===== src/rtl/fetch_queue.sv =====
// fetch_queue: circular FIFO of {pc, pc8, instr} triples between the IFU and the ID stage.
// Define FQ_BYPASS_EN to add a combinational in->out path when the queue is empty.
module fetch_queue #(
  parameter int DEPTH = 4,
  parameter int AW    = 2
) (
  input  logic        clk,
  input  logic        reset,
  input  logic        flush,
  input  logic        in_valid,
  input  logic [31:0] in_pc,
  input  logic [31:0] in_pc8,
  input  logic [31:0] in_instr,
  output logic        in_ready,
  output logic        out_valid,
  output logic [31:0] out_pc,
  output logic [31:0] out_pc8,
  output logic [31:0] out_instr,
  input  logic        out_ready
);

  localparam logic [AW:0] FULL = (AW+1)'(DEPTH);

  logic [AW-1:0] wr_ptr;
  logic [AW-1:0] rd_ptr;
  logic [AW:0]   count;
  logic [95:0]   mem [DEPTH];
  logic [95:0]   head;
  logic          stored;
  logic          push;
  logic          pop;

  assign stored   = (count != '0);
  assign in_ready = (count != FULL);
  assign head     = mem[rd_ptr];
  assign pop      = stored && out_ready;

`ifdef FQ_BYPASS_EN
  logic bypass;
  logic direct;

  // An empty queue forwards the incoming triple; it is stored only if decode does not take it.
  assign bypass    = !stored && in_valid;
  assign direct    = bypass && out_ready && !flush;
  assign push      = in_valid && in_ready && !direct;
  assign out_valid = stored || bypass;

  always_comb begin
    {out_pc, out_pc8, out_instr} = '0;
    if (stored)
      {out_pc, out_pc8, out_instr} = head;
    else if (bypass)
      {out_pc, out_pc8, out_instr} = {in_pc, in_pc8, in_instr};
  end
`else
  assign push      = in_valid && in_ready;
  assign out_valid = stored;
  assign {out_pc, out_pc8, out_instr} = stored ? head : 96'h0;
`endif

  always_ff @(posedge clk or negedge reset) begin
    if (!reset) begin
      wr_ptr <= '0;
      rd_ptr <= '0;
      count  <= '0;
    end else if (flush) begin
      wr_ptr <= '0;
      rd_ptr <= '0;
      count  <= '0;
    end else begin
      if (push)
        wr_ptr <= wr_ptr + AW'(1);
      if (pop)
        rd_ptr <= rd_ptr + AW'(1);
      if (push && !pop)
        count <= count + (AW+1)'(1);
      else if (pop && !push)
        count <= count - (AW+1)'(1);
    end
  end

  // Entry storage carries no reset; occupancy alone decides what is visible.
  always_ff @(posedge clk) begin
    if (push && !flush)
      mem[wr_ptr] <= {in_pc, in_pc8, in_instr};
  end

endmodule

===== config.mk =====
export PLATFORM = asap7
export DESIGN_NAME = fetch_queue
export DESIGN_NICKNAME = d
export VERILOG_FILES = /design/src/rtl/fetch_queue.sv
export SDC_FILE = /design/constraint.sdc
export NUM_CORES = 1
export LEC_CHECK = 0
export BUFFER_PORTS_ARGS = -buffer_cell BUFx4_ASAP7_75t_R
export CAP_MARGIN = 40
export CORE_UTILIZATION = 50
export CORNER = BC
export CTS_BUF_LIST = BUFx4_ASAP7_75t_R BUFx8_ASAP7_75t_R BUFx16f_ASAP7_75t_R
export DETAILED_ROUTE_END_ITERATION = 12
export PLACE_DENSITY = 0.75
export SLEW_MARGIN = 0
export SYNTH_ARGS = -nofsm -noshare
export SYNTH_HDL_FRONTEND = slang
export SYNTH_SLANG_ARGS = --single-unit
export TNS_END_PERCENT = 1

===== constraint.sdc =====
# times in ps, capacitances in fF
create_clock -name clk -period 250 [get_ports clk]
set_input_delay 0 -clock clk [delete_from_list [all_inputs] [get_ports clk]]
set_output_delay 0 -clock clk [all_outputs]
set_load 0.5 [all_outputs]

==> results of run 1 <==
-- timing repair --
action                                  CTS  global route
endpoints found under the setup margin   96            96
pin swaps                                 8            43
setup buffers                            11             0
gates cloned                              6             8
resized for setup                        29            57
hold buffers                            476           107
endpoints found under the hold margin   398           103
-- per-stage QoR --
step,total power [mW],cells,setup slack (ps)
final,12.6,2963,-24.2
after global routing,13.0,2963,-24.5
after CTS,12.3,2848,-3.16
after detailed placement,10.2,2318,30.8
after global placement,10.1,2318,34.0
after floorplan,9.09,2084,-0.896
-- power by group through the flow --
stage / combinational (mW) / sequential (mW) / clock (mW)
after floorplan: 3.83 / 5.26 / 0
after global placement: 4.79 / 5.30 / 0
after detailed placement: 4.84 / 5.33 / 0
after CTS: 5.38 / 5.24 / 1.70
after global routing: 5.87 / 5.32 / 1.76
final: 5.64 / 5.26 / 1.69
-- sequential cells by signal (all words and copies together) (netlist names) --
signal / count
count: 3
rd_ptr: 2
wr_ptr: 2
mem: 384
-- worst max-delay path by stage --
stage / end
2_1_floorplan: count[2]
3_3_place_gp: count[2]
3_5_place_dp: wr_ptr[0]
4_1_cts: out_instr[15]
5_1_grt: out_pc8[25]
6_report: out_pc8[26]
-- routing by layer --
layer,vias to the layer above,global-route usage (%),wire (µm),part of all wire (%)
M7,-,0,0,0
M6,0,0,0,0
M5,2,2.29,168,2.4
M4,194,1.91,712,10
M3,1531,27.4,3580,52
M2,12000,28.3,2450,35
M1,8430,-,-,-
-- cells in the mapped netlist --
library cell | count | area share (%)
OR5x1 | 1 | 0.044
NOR3x1 | 2 | 0.12
OR3x1 | 100 | 3.3
NAND3x1 | 1 | 0.060
NOR2x1 | 97 | 3.2
OA211x2 | 197 | 8.6
AND2x4 | 2 | 0.11
INVx2 | 1 | 0.022
NAND2x1 | 195 | 6.4
DFFHQNx1 | 384 | 42
BUFx3 | 38 | 1.2
AND2x2 | 8 | 0.26
TIEHIx1 | 1 | 0.016
BUFx6f | 4 | 0.22
OR4x1 | 2 | 0.077
OR2x2 | 2 | 0.066
OAI21x1 | 1 | 0.044
FAx1 | 1 | 0.077
XNOR2x2 | 3 | 0.18
OA21x2 | 194 | 7.4
AO21x1 | 289 | 9.5
DFFASRHQNx1 | 7 | 0.99
BUFx2 | 146 | 4.0
AOI21x1 | 195 | 8.5
INVx1 | 200 | 3.3
AND3x1 | 2 | 0.066
NOR2x2 | 1 | 0.055
BUFx4f | 3 | 0.13
NAND2x2 | 1 | 0.055
-- final cells by class --
cell class / instances / area, µm² / area share (%)
Clock buffer: 26 / 7.25 / 2.12
Clock inverter: 11 / 0.846 / 0.247
Inverter: 201 / 8.88 / 2.59
Multi-Input combinational cell: 1294 / 130 / 37.9
Sequential cell: 391 / 115 / 33.5
Tap cell: 170 / 4.96 / 1.45
Tie cell: 7 / 0.306 / 0.0894
Timing Repair Buffer: 863 / 75.8 / 22.1
-- cells in the final DEF, fill, tap and decap left out, types with 2 or more instances in the layout --
master       synthesis  final
BUFx4                0    192
OA211x2            197    197
BUFx3               38     29
NOR2x1              97     97
NAND2x2              1     23
AND2x4               2      3
AOI21x1            195    195
OA21x2             194    194
BUFx12f              0      8
BUFx24               0      2
NOR3x1               2      2
BUFx4f               3      7
NAND2x1            195    173
OR2x2                2      2
INVx1              200    198
BUFx8                0      7
INVx3                0      6
BUFx6f               4     33
XNOR2x2              3      3
INVx4                0      4
OR4x1                2      2
BUFx10               0      3
DFFHQNx1           384    384
OR3x1              100     99
AO21x1             289    289
BUFx16f              0     24
BUFx2              146    583
DFFASRHQNx1          7      7
INVx2                1      3
AND2x2               8      7
TIEHIx1              1      7
-- worst max-delay path, cell delays in order (launching register included) --
cell and delay, ps:
DFFASRHQNx1 48, INVx3 9, BUFx6f 16, BUFx16f 19, NAND2x2 23, OA211x2 22
OA21x2 16, BUFx4 17
-- cell families (layout without fill, tap and decap cells) --
| kind of cell | count (synthesis) | after routing | share of synthesized area [%] |
|---|---|---|---|
| other cells | 1 | 7 | 0.0164 |
| xor+xnor | 3 | 3 | 0.180 |
| simple gates | 414 | 414 | 13.8 |
| buf+inv | 392 | 1101 | 8.89 |
| compound gates | 876 | 876 | 34.1 |
| fa+ha+maj | 1 | 1 | 0.0765 |
| flops | 391 | 391 | 43.0 |
==> reports/qor.yml, run 1 <==
syn_to_final_growth_pct: 28.4
finalCritPeriodShare_pct: 110
die_w_um: 25.1
maxSlewViolCount: 0
initial_utilization_pct: 50.4
drive_above_1_share_pct: 47.8
whs_path_depth: 6
ys.warnings.count: 1
drtIter0Drc: 517
switching_share_pct: 31.7
hold_class: "in -> reg"
firstDrtPassIters: 5
vias: 22200
final_core_util_pct: 64.7
final.setup_skew_ps: 6.04
grtUsageTotal_pct: 12.4
remaining_drc_errors: 0
fin_hold_ws_ps: 1.25
worstSetupStartpointType: "flop"
routed_wl_mm: 6.90
p_leak_nw: 211
ir_drop_v: 0.00953
critPathKind: "reg -> out"
clockBufferDepth: 3
final.min_clock_period_ps: 274
setup.worst_path.start: "rd_ptr[0]"
final_cell_area_um2: 343
clockRootBuffer: "BUFx8"
dieHeight_um: 25.1
setup-tns-final_ps: -684
r2r_cells: 6
cts_buffers: 21
violations: "negative setup slack"
placed_cell_area_um2: 285
critPathCaptureType: "output port"
hold_violations: 0
pwr-share-comb_pct: 44.8
arrival_ps: 274
nets: 2881
p_clk_share_pct: 13.4
seqPwrFrac_pct: 41.8
postSynthCellCount: 2078
maxCapViolations: 0
fp-row-count: 85
gr-total-overflow: 0
clkTransAtPathRegs_ps: 17
max-slew-margin-rel_pct: 15.2
synth-seq-cells: 391
avgSynthCellArea_um2: 0.128
hold_path_end: "mem[3][67]"
worst-path-max-fanout: 27
grt_max_degree: 98
insertion_delay_ps: 69
cp.required_ps: 250
syn_area_um2: 267
fillCellCount: 2522
min_from: "in_pc[3]"
setup_violations: 92
grt_pass1_vias: 20200
status: "finished with violations"
ys_seq_area_share_pct: 43.0
r2r_end: "mem[3][87]"
grt_pass1_wl_mm: 10.4
post_synth_num_cell_types: 29
r2r-start: "wr_ptr[1]"
cts_tree: "done"
boundaryPins: 199
max_freq_mhz: 3650
numClockSinks: 391
reg2reg_slack_ps: -24
power.switching_mw: 3.99
routabilityCongestion: 0.549
p_int_mw: 8.61
hpwl_mm: 3.72
rsz0062_at_grt: "true"
ant_nets: 0
routed_via_density: 7.48
fin_ws_ps: -24.2
worst_pin_slew_ps: 271
wl_per_cell_um: 2.33
die_area_um2: 630
coreArea_um2: 529
pwr_density_cell_nw_per_um2: 36800
port_buffers: 198
n_antenna_cell: 0
ctsHtreeMaxLevel: 1
(Power assumes the default switching activity.)
==> inputs of run 2 (changes only) <==
Settings changed: CORE_ASPECT_RATIO from default to 0.9, PLACE_DENSITY 0.75 to 0.72.
Clock period 250 ps to 355 ps, I/O delays scaled along.
==> run 2 against run 1 <==
  * The run ends with max-slew violations, negative setup slack unresolved
  * Critical path depth down 2
  * Clock skew down 0.19 ps
  * Non-clock buffer count down 56
  * Clock-buffer cell count decreased by 1
  * Die area is essentially flat
  * Sequential cell count is the same
  * Critical path type unchanged
  * Critical endpoint is now out_instr[1]
==> reports/qor.yml, run 2 (same netlist as run 1, synthesis figures left out) <==
remaining_drc_errors: 0  # unchanged
p_int_mw: 5.94  # was 8.61 mW
boundaryPins: 199  # unchanged
worstSetupStartpointType: "flop"  # unchanged
hold_path_end: "mem[1][44]"  # was mem[3][67]
m2_length_mm: 2.37  # was 2.45 mm
hold_class: "in -> reg"  # unchanged
n_antenna_cell: 0  # unchanged
r2r-start: "count[0]"  # was wr_ptr[1]
wl_per_cell_um: 2.22  # was 2.33 µm
rsz0062_at_grt: "false"  # was true
initial_utilization_pct: 50.8  # was 50.4%
arrival_ps: 372  # was 274 ps
dieHeight_um: 23.9  # was 25.1 µm
hold_violations: 0  # unchanged
insertion_delay_ps: 69  # about the same
final_cell_mix: "BUFx2, DFFHQNx1, AO21x1, INVx1, BUFx4"  # was BUFx2, DFFHQNx1, AO21x1, INVx1, OA211x2
max-slew-margin-rel_pct: -13.3  # was 15.2%
fp-row-count: 80  # was 85
maxCapViolations: 0  # unchanged
largest_reg_flops: 384  # unchanged
drtIter0Drc: 369  # was 517
wl_m3_mm: 3.23  # was 3.58 mm
max_freq_mhz: 2690
clkTransAtPathRegs_ps: 15  # was 17 ps
grt_pass1_wl_mm: 9.96  # was 10.4 mm
routed_wl_mm: 6.44  # was 6.90 mm
die_area_um2: 630  # about the same
port_buffers: 198  # unchanged
instances_no_fill: 2896  # was 2963
grt_max_degree: 99  # was 98
fin_hold_ws_ps: 1.36  # was 1.25 ps
regMostFlops: "mem"  # unchanged
setup_violations: 19  # was 92
p_clk_share_pct: 13.8  # was 13.4%
status: "finished with violations"  # unchanged
die_w_um: 26.3  # was 25.1 µm
p_leak_nw: 198  # was 211 nW
fin_ws_ps: -17.1  # was -24.2 ps
reg2reg_slack_ps: 69  # was -24 ps
power.switching_mw: 2.71  # was 3.99 mW
grtUsageTotal_pct: 11.9  # was 12.4%
cts_buffers: 21  # unchanged
pwr_density_cell_nw_per_um2: 26000  # was 36800 nW/µm²
pwr-share-comb_pct: 43.5  # was 44.8%
numClockSinks: 391  # unchanged
postCtsResizedCells: 0  # was 29
clockRootBuffer: "BUFx8"  # unchanged
vias: 21500  # was 22200
finalCritPeriodShare_pct: 105
maxSlewViolCount: 47  # was 0
ctsHtreeMaxLevel: 1  # unchanged
min_from: "in_pc8[12]"  # was in_pc[3]
worst_pin_slew_ps: 363  # was 271 ps
final.min_clock_period_ps: 372
hold_buffers: 465  # was 476
drive_above_1_share_pct: 45.9  # was 47.8%
seqPwrFrac_pct: 42.7  # was 41.8%
critPathCaptureType: "output port"  # unchanged
routed_via_density: 7.42  # was 7.48
firstDrtPassIters: 4  # was 5
cts_tree: "done"  # unchanged
r2r_cells: 6  # unchanged
setup.worst_path.start: "rd_ptr[0]"  # unchanged
place_inst: 2285  # was 2318
whs_path_depth: 6  # unchanged
ant_nets: 0  # unchanged
top_regs: "mem: 384 flops, count: 3 flops"  # unchanged
coreArea_um2: 525  # was 529 µm²
final.setup_skew_ps: 5.85  # was 6.04 ps
nets: 2825  # was 2881
final_common_cell: "BUFx2"  # unchanged
ir_drop_v: 0.00817  # was 0.00953 V
m4_length_um: 652  # was 712 µm
r2r_end: "mem[1][78]"  # was mem[3][87]
switching_share_pct: 31.3  # was 31.7%
syn_to_final_growth_pct: 24.7  # was 28.4%
critPathKind: "reg -> out"  # unchanged
grt_pass1_vias: 19700  # was 20200
gr-total-overflow: 0  # unchanged
violations: "max-slew violations, negative setup slack"  # was negative setup slack
hpwl_mm: 3.50  # was 3.72 mm
worst-path-max-fanout: 94  # was 27
routabilityCongestion: 0.536  # was 0.549
clockBufferDepth: 3  # unchanged
cts_setup_buffers: 0  # was 11
cp.required_ps: 355  # was 250 ps
fillCellCount: 2558  # was 2522
run 2: critical path, cell delays in order (launching register included):
cell         delay [ps]
DFFASRHQNx1          56
BUFx6f               27
NAND2x1              48
OA211x2              26
OA21x2               19
BUFx4                18
run 2: cell type report:
class	count	area [µm²]	share of cell area [%]
Multi-Input combinational cell	1294	129	38.7
Inverter	201	8.85	2.66
Tie cell	7	0.306	0.0920
Tap cell	160	4.67	1.40
Clock inverter	11	1.39	0.416
Sequential cell	391	115	34.5
Clock buffer	25	7.14	2.15
Timing Repair Buffer	807	67.1	20.2
run 2: metrics by stage:
step                cell area [µm²]  worst slack (ps)  utilization [%]  TNS (ps)  power [mW]
CTS                             325              48.6             61.9         0        8.57
global placement                281              86.6             53.6         0        7.09
global route                    333              7.13             63.4         0        8.91
floorplan                       267              83.5                -         0        6.40
detailed placement              282              80.4             53.8         0        7.15
finish                          333             -17.1             63.4      -141        8.65
run 2: layer usage:
| metal | global-route usage [%] | up-vias | share of wire (%) |
|---|---|---|---|
| M3 | 25.7 | 1365 | 50 |
| M4 | 2.13 | 169 | 10 |
| M7 | 0 | - | 0 |
| M2 | 27.7 | 11600 | 37 |
| M1 | - | 8317 | - |
| M5 | 2.00 | 2 | 2.9 |
| M6 | 0 | 0 | 0 |
run 2: power by group through the flow:
stage	clock network, mW	logic, mW	registers (mW)
floorplan	0	2.69	3.71
global placement	0	3.34	3.75
detailed placement	0	3.39	3.76
CTS	1.20	3.67	3.70
global route	1.24	3.93	3.74
finish	1.19	3.77	3.70
run 2: worst max-delay path by stage:
stage | end | slack, ps | depth (start not counted)
after global routing | out_instr[1] | 7 | 5
final | out_instr[1] | -17 | 5
after global placement | mem[1][79] | 87 | 5
after detailed placement | mem[1][76] | 80 | 5
after floorplan | count[2] | 84 | 10
after CTS | out_instr[16] | 49 | 6
==> inputs of run 3 (changes only) <==
Settings changed: CTS_BUF_LIST BUFx4_ASAP7_75t_R BUFx8_ASAP7_75t_R BUFx16f_ASAP7_75t_R to default.
==> run 3 against run 2 <==
  * The run now ends clean
  * Die area unchanged
  * Worst hold slack improved by 0.63 ps
  * Power rose by 0.28%
  * Sequential share of layout area is essentially flat
  * Critical path depth did not move
  * Non-clock buffer count increased by 1
  * Routed wire length down 0.11%
  * Maximum frequency rose by 8.6%
  * Sequential cell count is the same
  * Worst setup slack better by 29 ps
==> reports/qor.yml, run 3 (same netlist as run 1, synthesis figures left out) <==
grt_pass1_wl_mm: 9.94  # was 9.96 mm
ctsHtreeMaxLevel: 1  # unchanged
final_core_util_pct: 63.5  # was 63.4%
fin_ws_ps: 12.3  # was -17.1 ps
hold_class: "in -> reg"  # unchanged
critical_path_buf_inv_count: 2  # unchanged
routed_wl_mm: 6.43  # was 6.44 mm
final_cell_mix: "BUFx2, DFFHQNx1, AO21x1, INVx1, BUFx4"  # unchanged
gr-total-overflow: 0  # unchanged
clockBufferDepth: 3  # unchanged
critPathCaptureType: "output port"  # unchanged
final.setup_skew_ps: 6.85  # was 5.85 ps
syn_to_final_growth_pct: 24.9  # was 24.7%
worstSetupStartpointType: "flop"  # unchanged
top_regs: "mem: 384 flops, count: 3 flops"  # unchanged
p_leak_nw: 199  # was 198 nW
place_inst: 2285  # unchanged
nets: 2826  # was 2825
status: "complete, no violations"  # was finished with violations
port_buffers: 198  # unchanged
boundaryPins: 199  # unchanged
wl_per_cell_um: 2.22  # about the same
numClockSinks: 391  # unchanged
pwr_density_cell_nw_per_um2: 26100  # was 26000 nW/µm²
maxCapViolations: 0  # unchanged
cp.required_ps: 355  # about the same
hold_violations: 0  # unchanged
critical-path-slowest-cell: "DFFASRHQNx1"  # unchanged
whs_path_depth: 6  # unchanged
max-slew-margin-rel_pct: 7.08  # was -13.3%
cts_tree: "done"  # unchanged
clkTransAtPathRegs_ps: 16  # was 15 ps
r2r-start: "count[0]"  # unchanged
r2r_cells: 6  # unchanged
n_antenna_cell: 0  # unchanged
min_from: "in_pc8[12]"  # unchanged
setup-tns-final_ps: 0  # was -141 ps
setup_violations: 0  # was 19
reg2reg_slack_ps: 67  # was 69 ps
clockRootBuffer: "BUFx8"  # unchanged
slowest_delay_ps: 56  # about the same
critPathKind: "reg -> out"  # unchanged
instances_no_fill: 2897  # was 2896
firstDrtPassIters: 4  # unchanged
largest_reg_flops: 384  # unchanged
hpwl_mm: 3.50  # unchanged
drtIter0Drc: 387  # was 369
insertion_delay_ps: 70  # was 69 ps
routed_via_density: 7.42  # about the same
fp-row-count: 80  # unchanged
max_freq_mhz: 2920  # was 2690 MHz
final_common_cell: "BUFx2"  # unchanged
die_area_um2: 630  # unchanged
finalCritPeriodShare_pct: 96.5  # was 105%
grt_max_degree: 99  # unchanged
dieHeight_um: 23.9  # unchanged
cts_setup_buffers: 0  # unchanged
cts_buffers: 21  # unchanged
maxSlewViolCount: 0  # was 47
regMostFlops: "mem"  # unchanged
drive_above_1_share_pct: 46.0  # was 45.9%
cp_cell_sequence: "BUFx6f > NAND2x1 > OA211x2 > OA21x2 > BUFx4"  # unchanged
r2r_end: "mem[1][72]"  # was mem[1][78]
arrival_ps: 343  # was 372 ps
worst-path-max-fanout: 94  # unchanged
ir_drop_v: 0.00830  # was 0.00817 V
ant_nets: 0  # unchanged
fillCellCount: 2542  # was 2558
vias: 21500  # about the same
rsz0062_at_grt: "false"  # unchanged
hold_path_end: "mem[1][44]"  # unchanged
final_cell_area_um2: 333  # about the same
final.min_clock_period_ps: 343  # was 372 ps
dp_slack_ps: 80.4  # unchanged
crit_family: "flip-flops"  # unchanged
placed_cell_area_um2: 282  # unchanged
worst_pin_slew_ps: 297  # was 363 ps
routabilityCongestion: 0.536  # unchanged
grt_pass1_vias: 19700  # about the same
remaining_drc_errors: 0  # unchanged
grtUsageTotal_pct: 11.9  # about the same
initial_utilization_pct: 50.8  # unchanged
die_w_um: 26.3  # unchanged
coreArea_um2: 525  # unchanged
[run 3: changes by cell type in the layout (fill, tap and decap cells not counted), moves of 2 or more]
cell / change
BUFx12: +2
BUFx4f: +3
BUFx8: -3
INVx2: -2
[run 3: power by group]
| group | internal (mW) | switching (mW) | total (mW) |
|---|---|---|---|
| combinational | 2.23 | 1.53 | 3.76 |
| sequential | 3.12 | 0.573 | 3.70 |
| clock | 0.616 | 0.606 | 1.22 |
[run 3: worst max path at each step]
stage | from | depth (start not counted) | slack, ps | endpoint
after floorplan | count[0] | 10 | 84 | count[2]
after global placement | count[0] | 5 | 87 | mem[1][79]
after detailed placement | count[1] | 5 | 80 | mem[1][76]
after CTS | rd_ptr[0] | 6 | 49 | out_instr[16]
after global routing | rd_ptr[0] | 5 | 8 | out_instr[1]
final | rd_ptr[0] | 5 | 12 | out_instr[1]
[run 3: layer usage]
metal,GRT usage [%],routed length [µm]
M7,0,0
M6,0,0
M5,2.00,176
M4,2.04,660
M3,25.7,3250
M2,27.7,2350
[run 3: what timing repair did]
item / 4_1_cts / 5_1_grt
hold buffers: 465 / 111
hold endpoints to repair: 398 / 110
resized for setup: 0 / 0
[run 3: area by class of cell]
cell class | count | area (µm²) | share of cell area (%)
flip-flops and latches | 391 | 115 | 34.4
well taps | 160 | 4.67 | 1.40
multi-input cells | 1294 | 129 | 38.6
tie cells | 7 | 0.306 | 0.0919
clock inverters | 9 | 1.27 | 0.381
clock buffers | 27 | 7.55 | 2.27
repair buffers | 808 | 67.2 | 20.2
inverters | 201 | 8.85 | 2.66
[run 3: through the flow]
step	power (mW)	hold slack [ps]
2_1_floorplan	6.40	-16.9
3_3_place_gp	7.09	5.92
3_5_place_dp	7.15	5.30
4_1_cts	8.59	-50.1
5_1_grt	8.94	0.400
6_report	8.68	2.00
[run 3: worst min-delay path, delay by kind of cell]
kind	cells	cell delay, ps
AO/OA/AOI/OAI	1	15
buffers and inverters	5	67
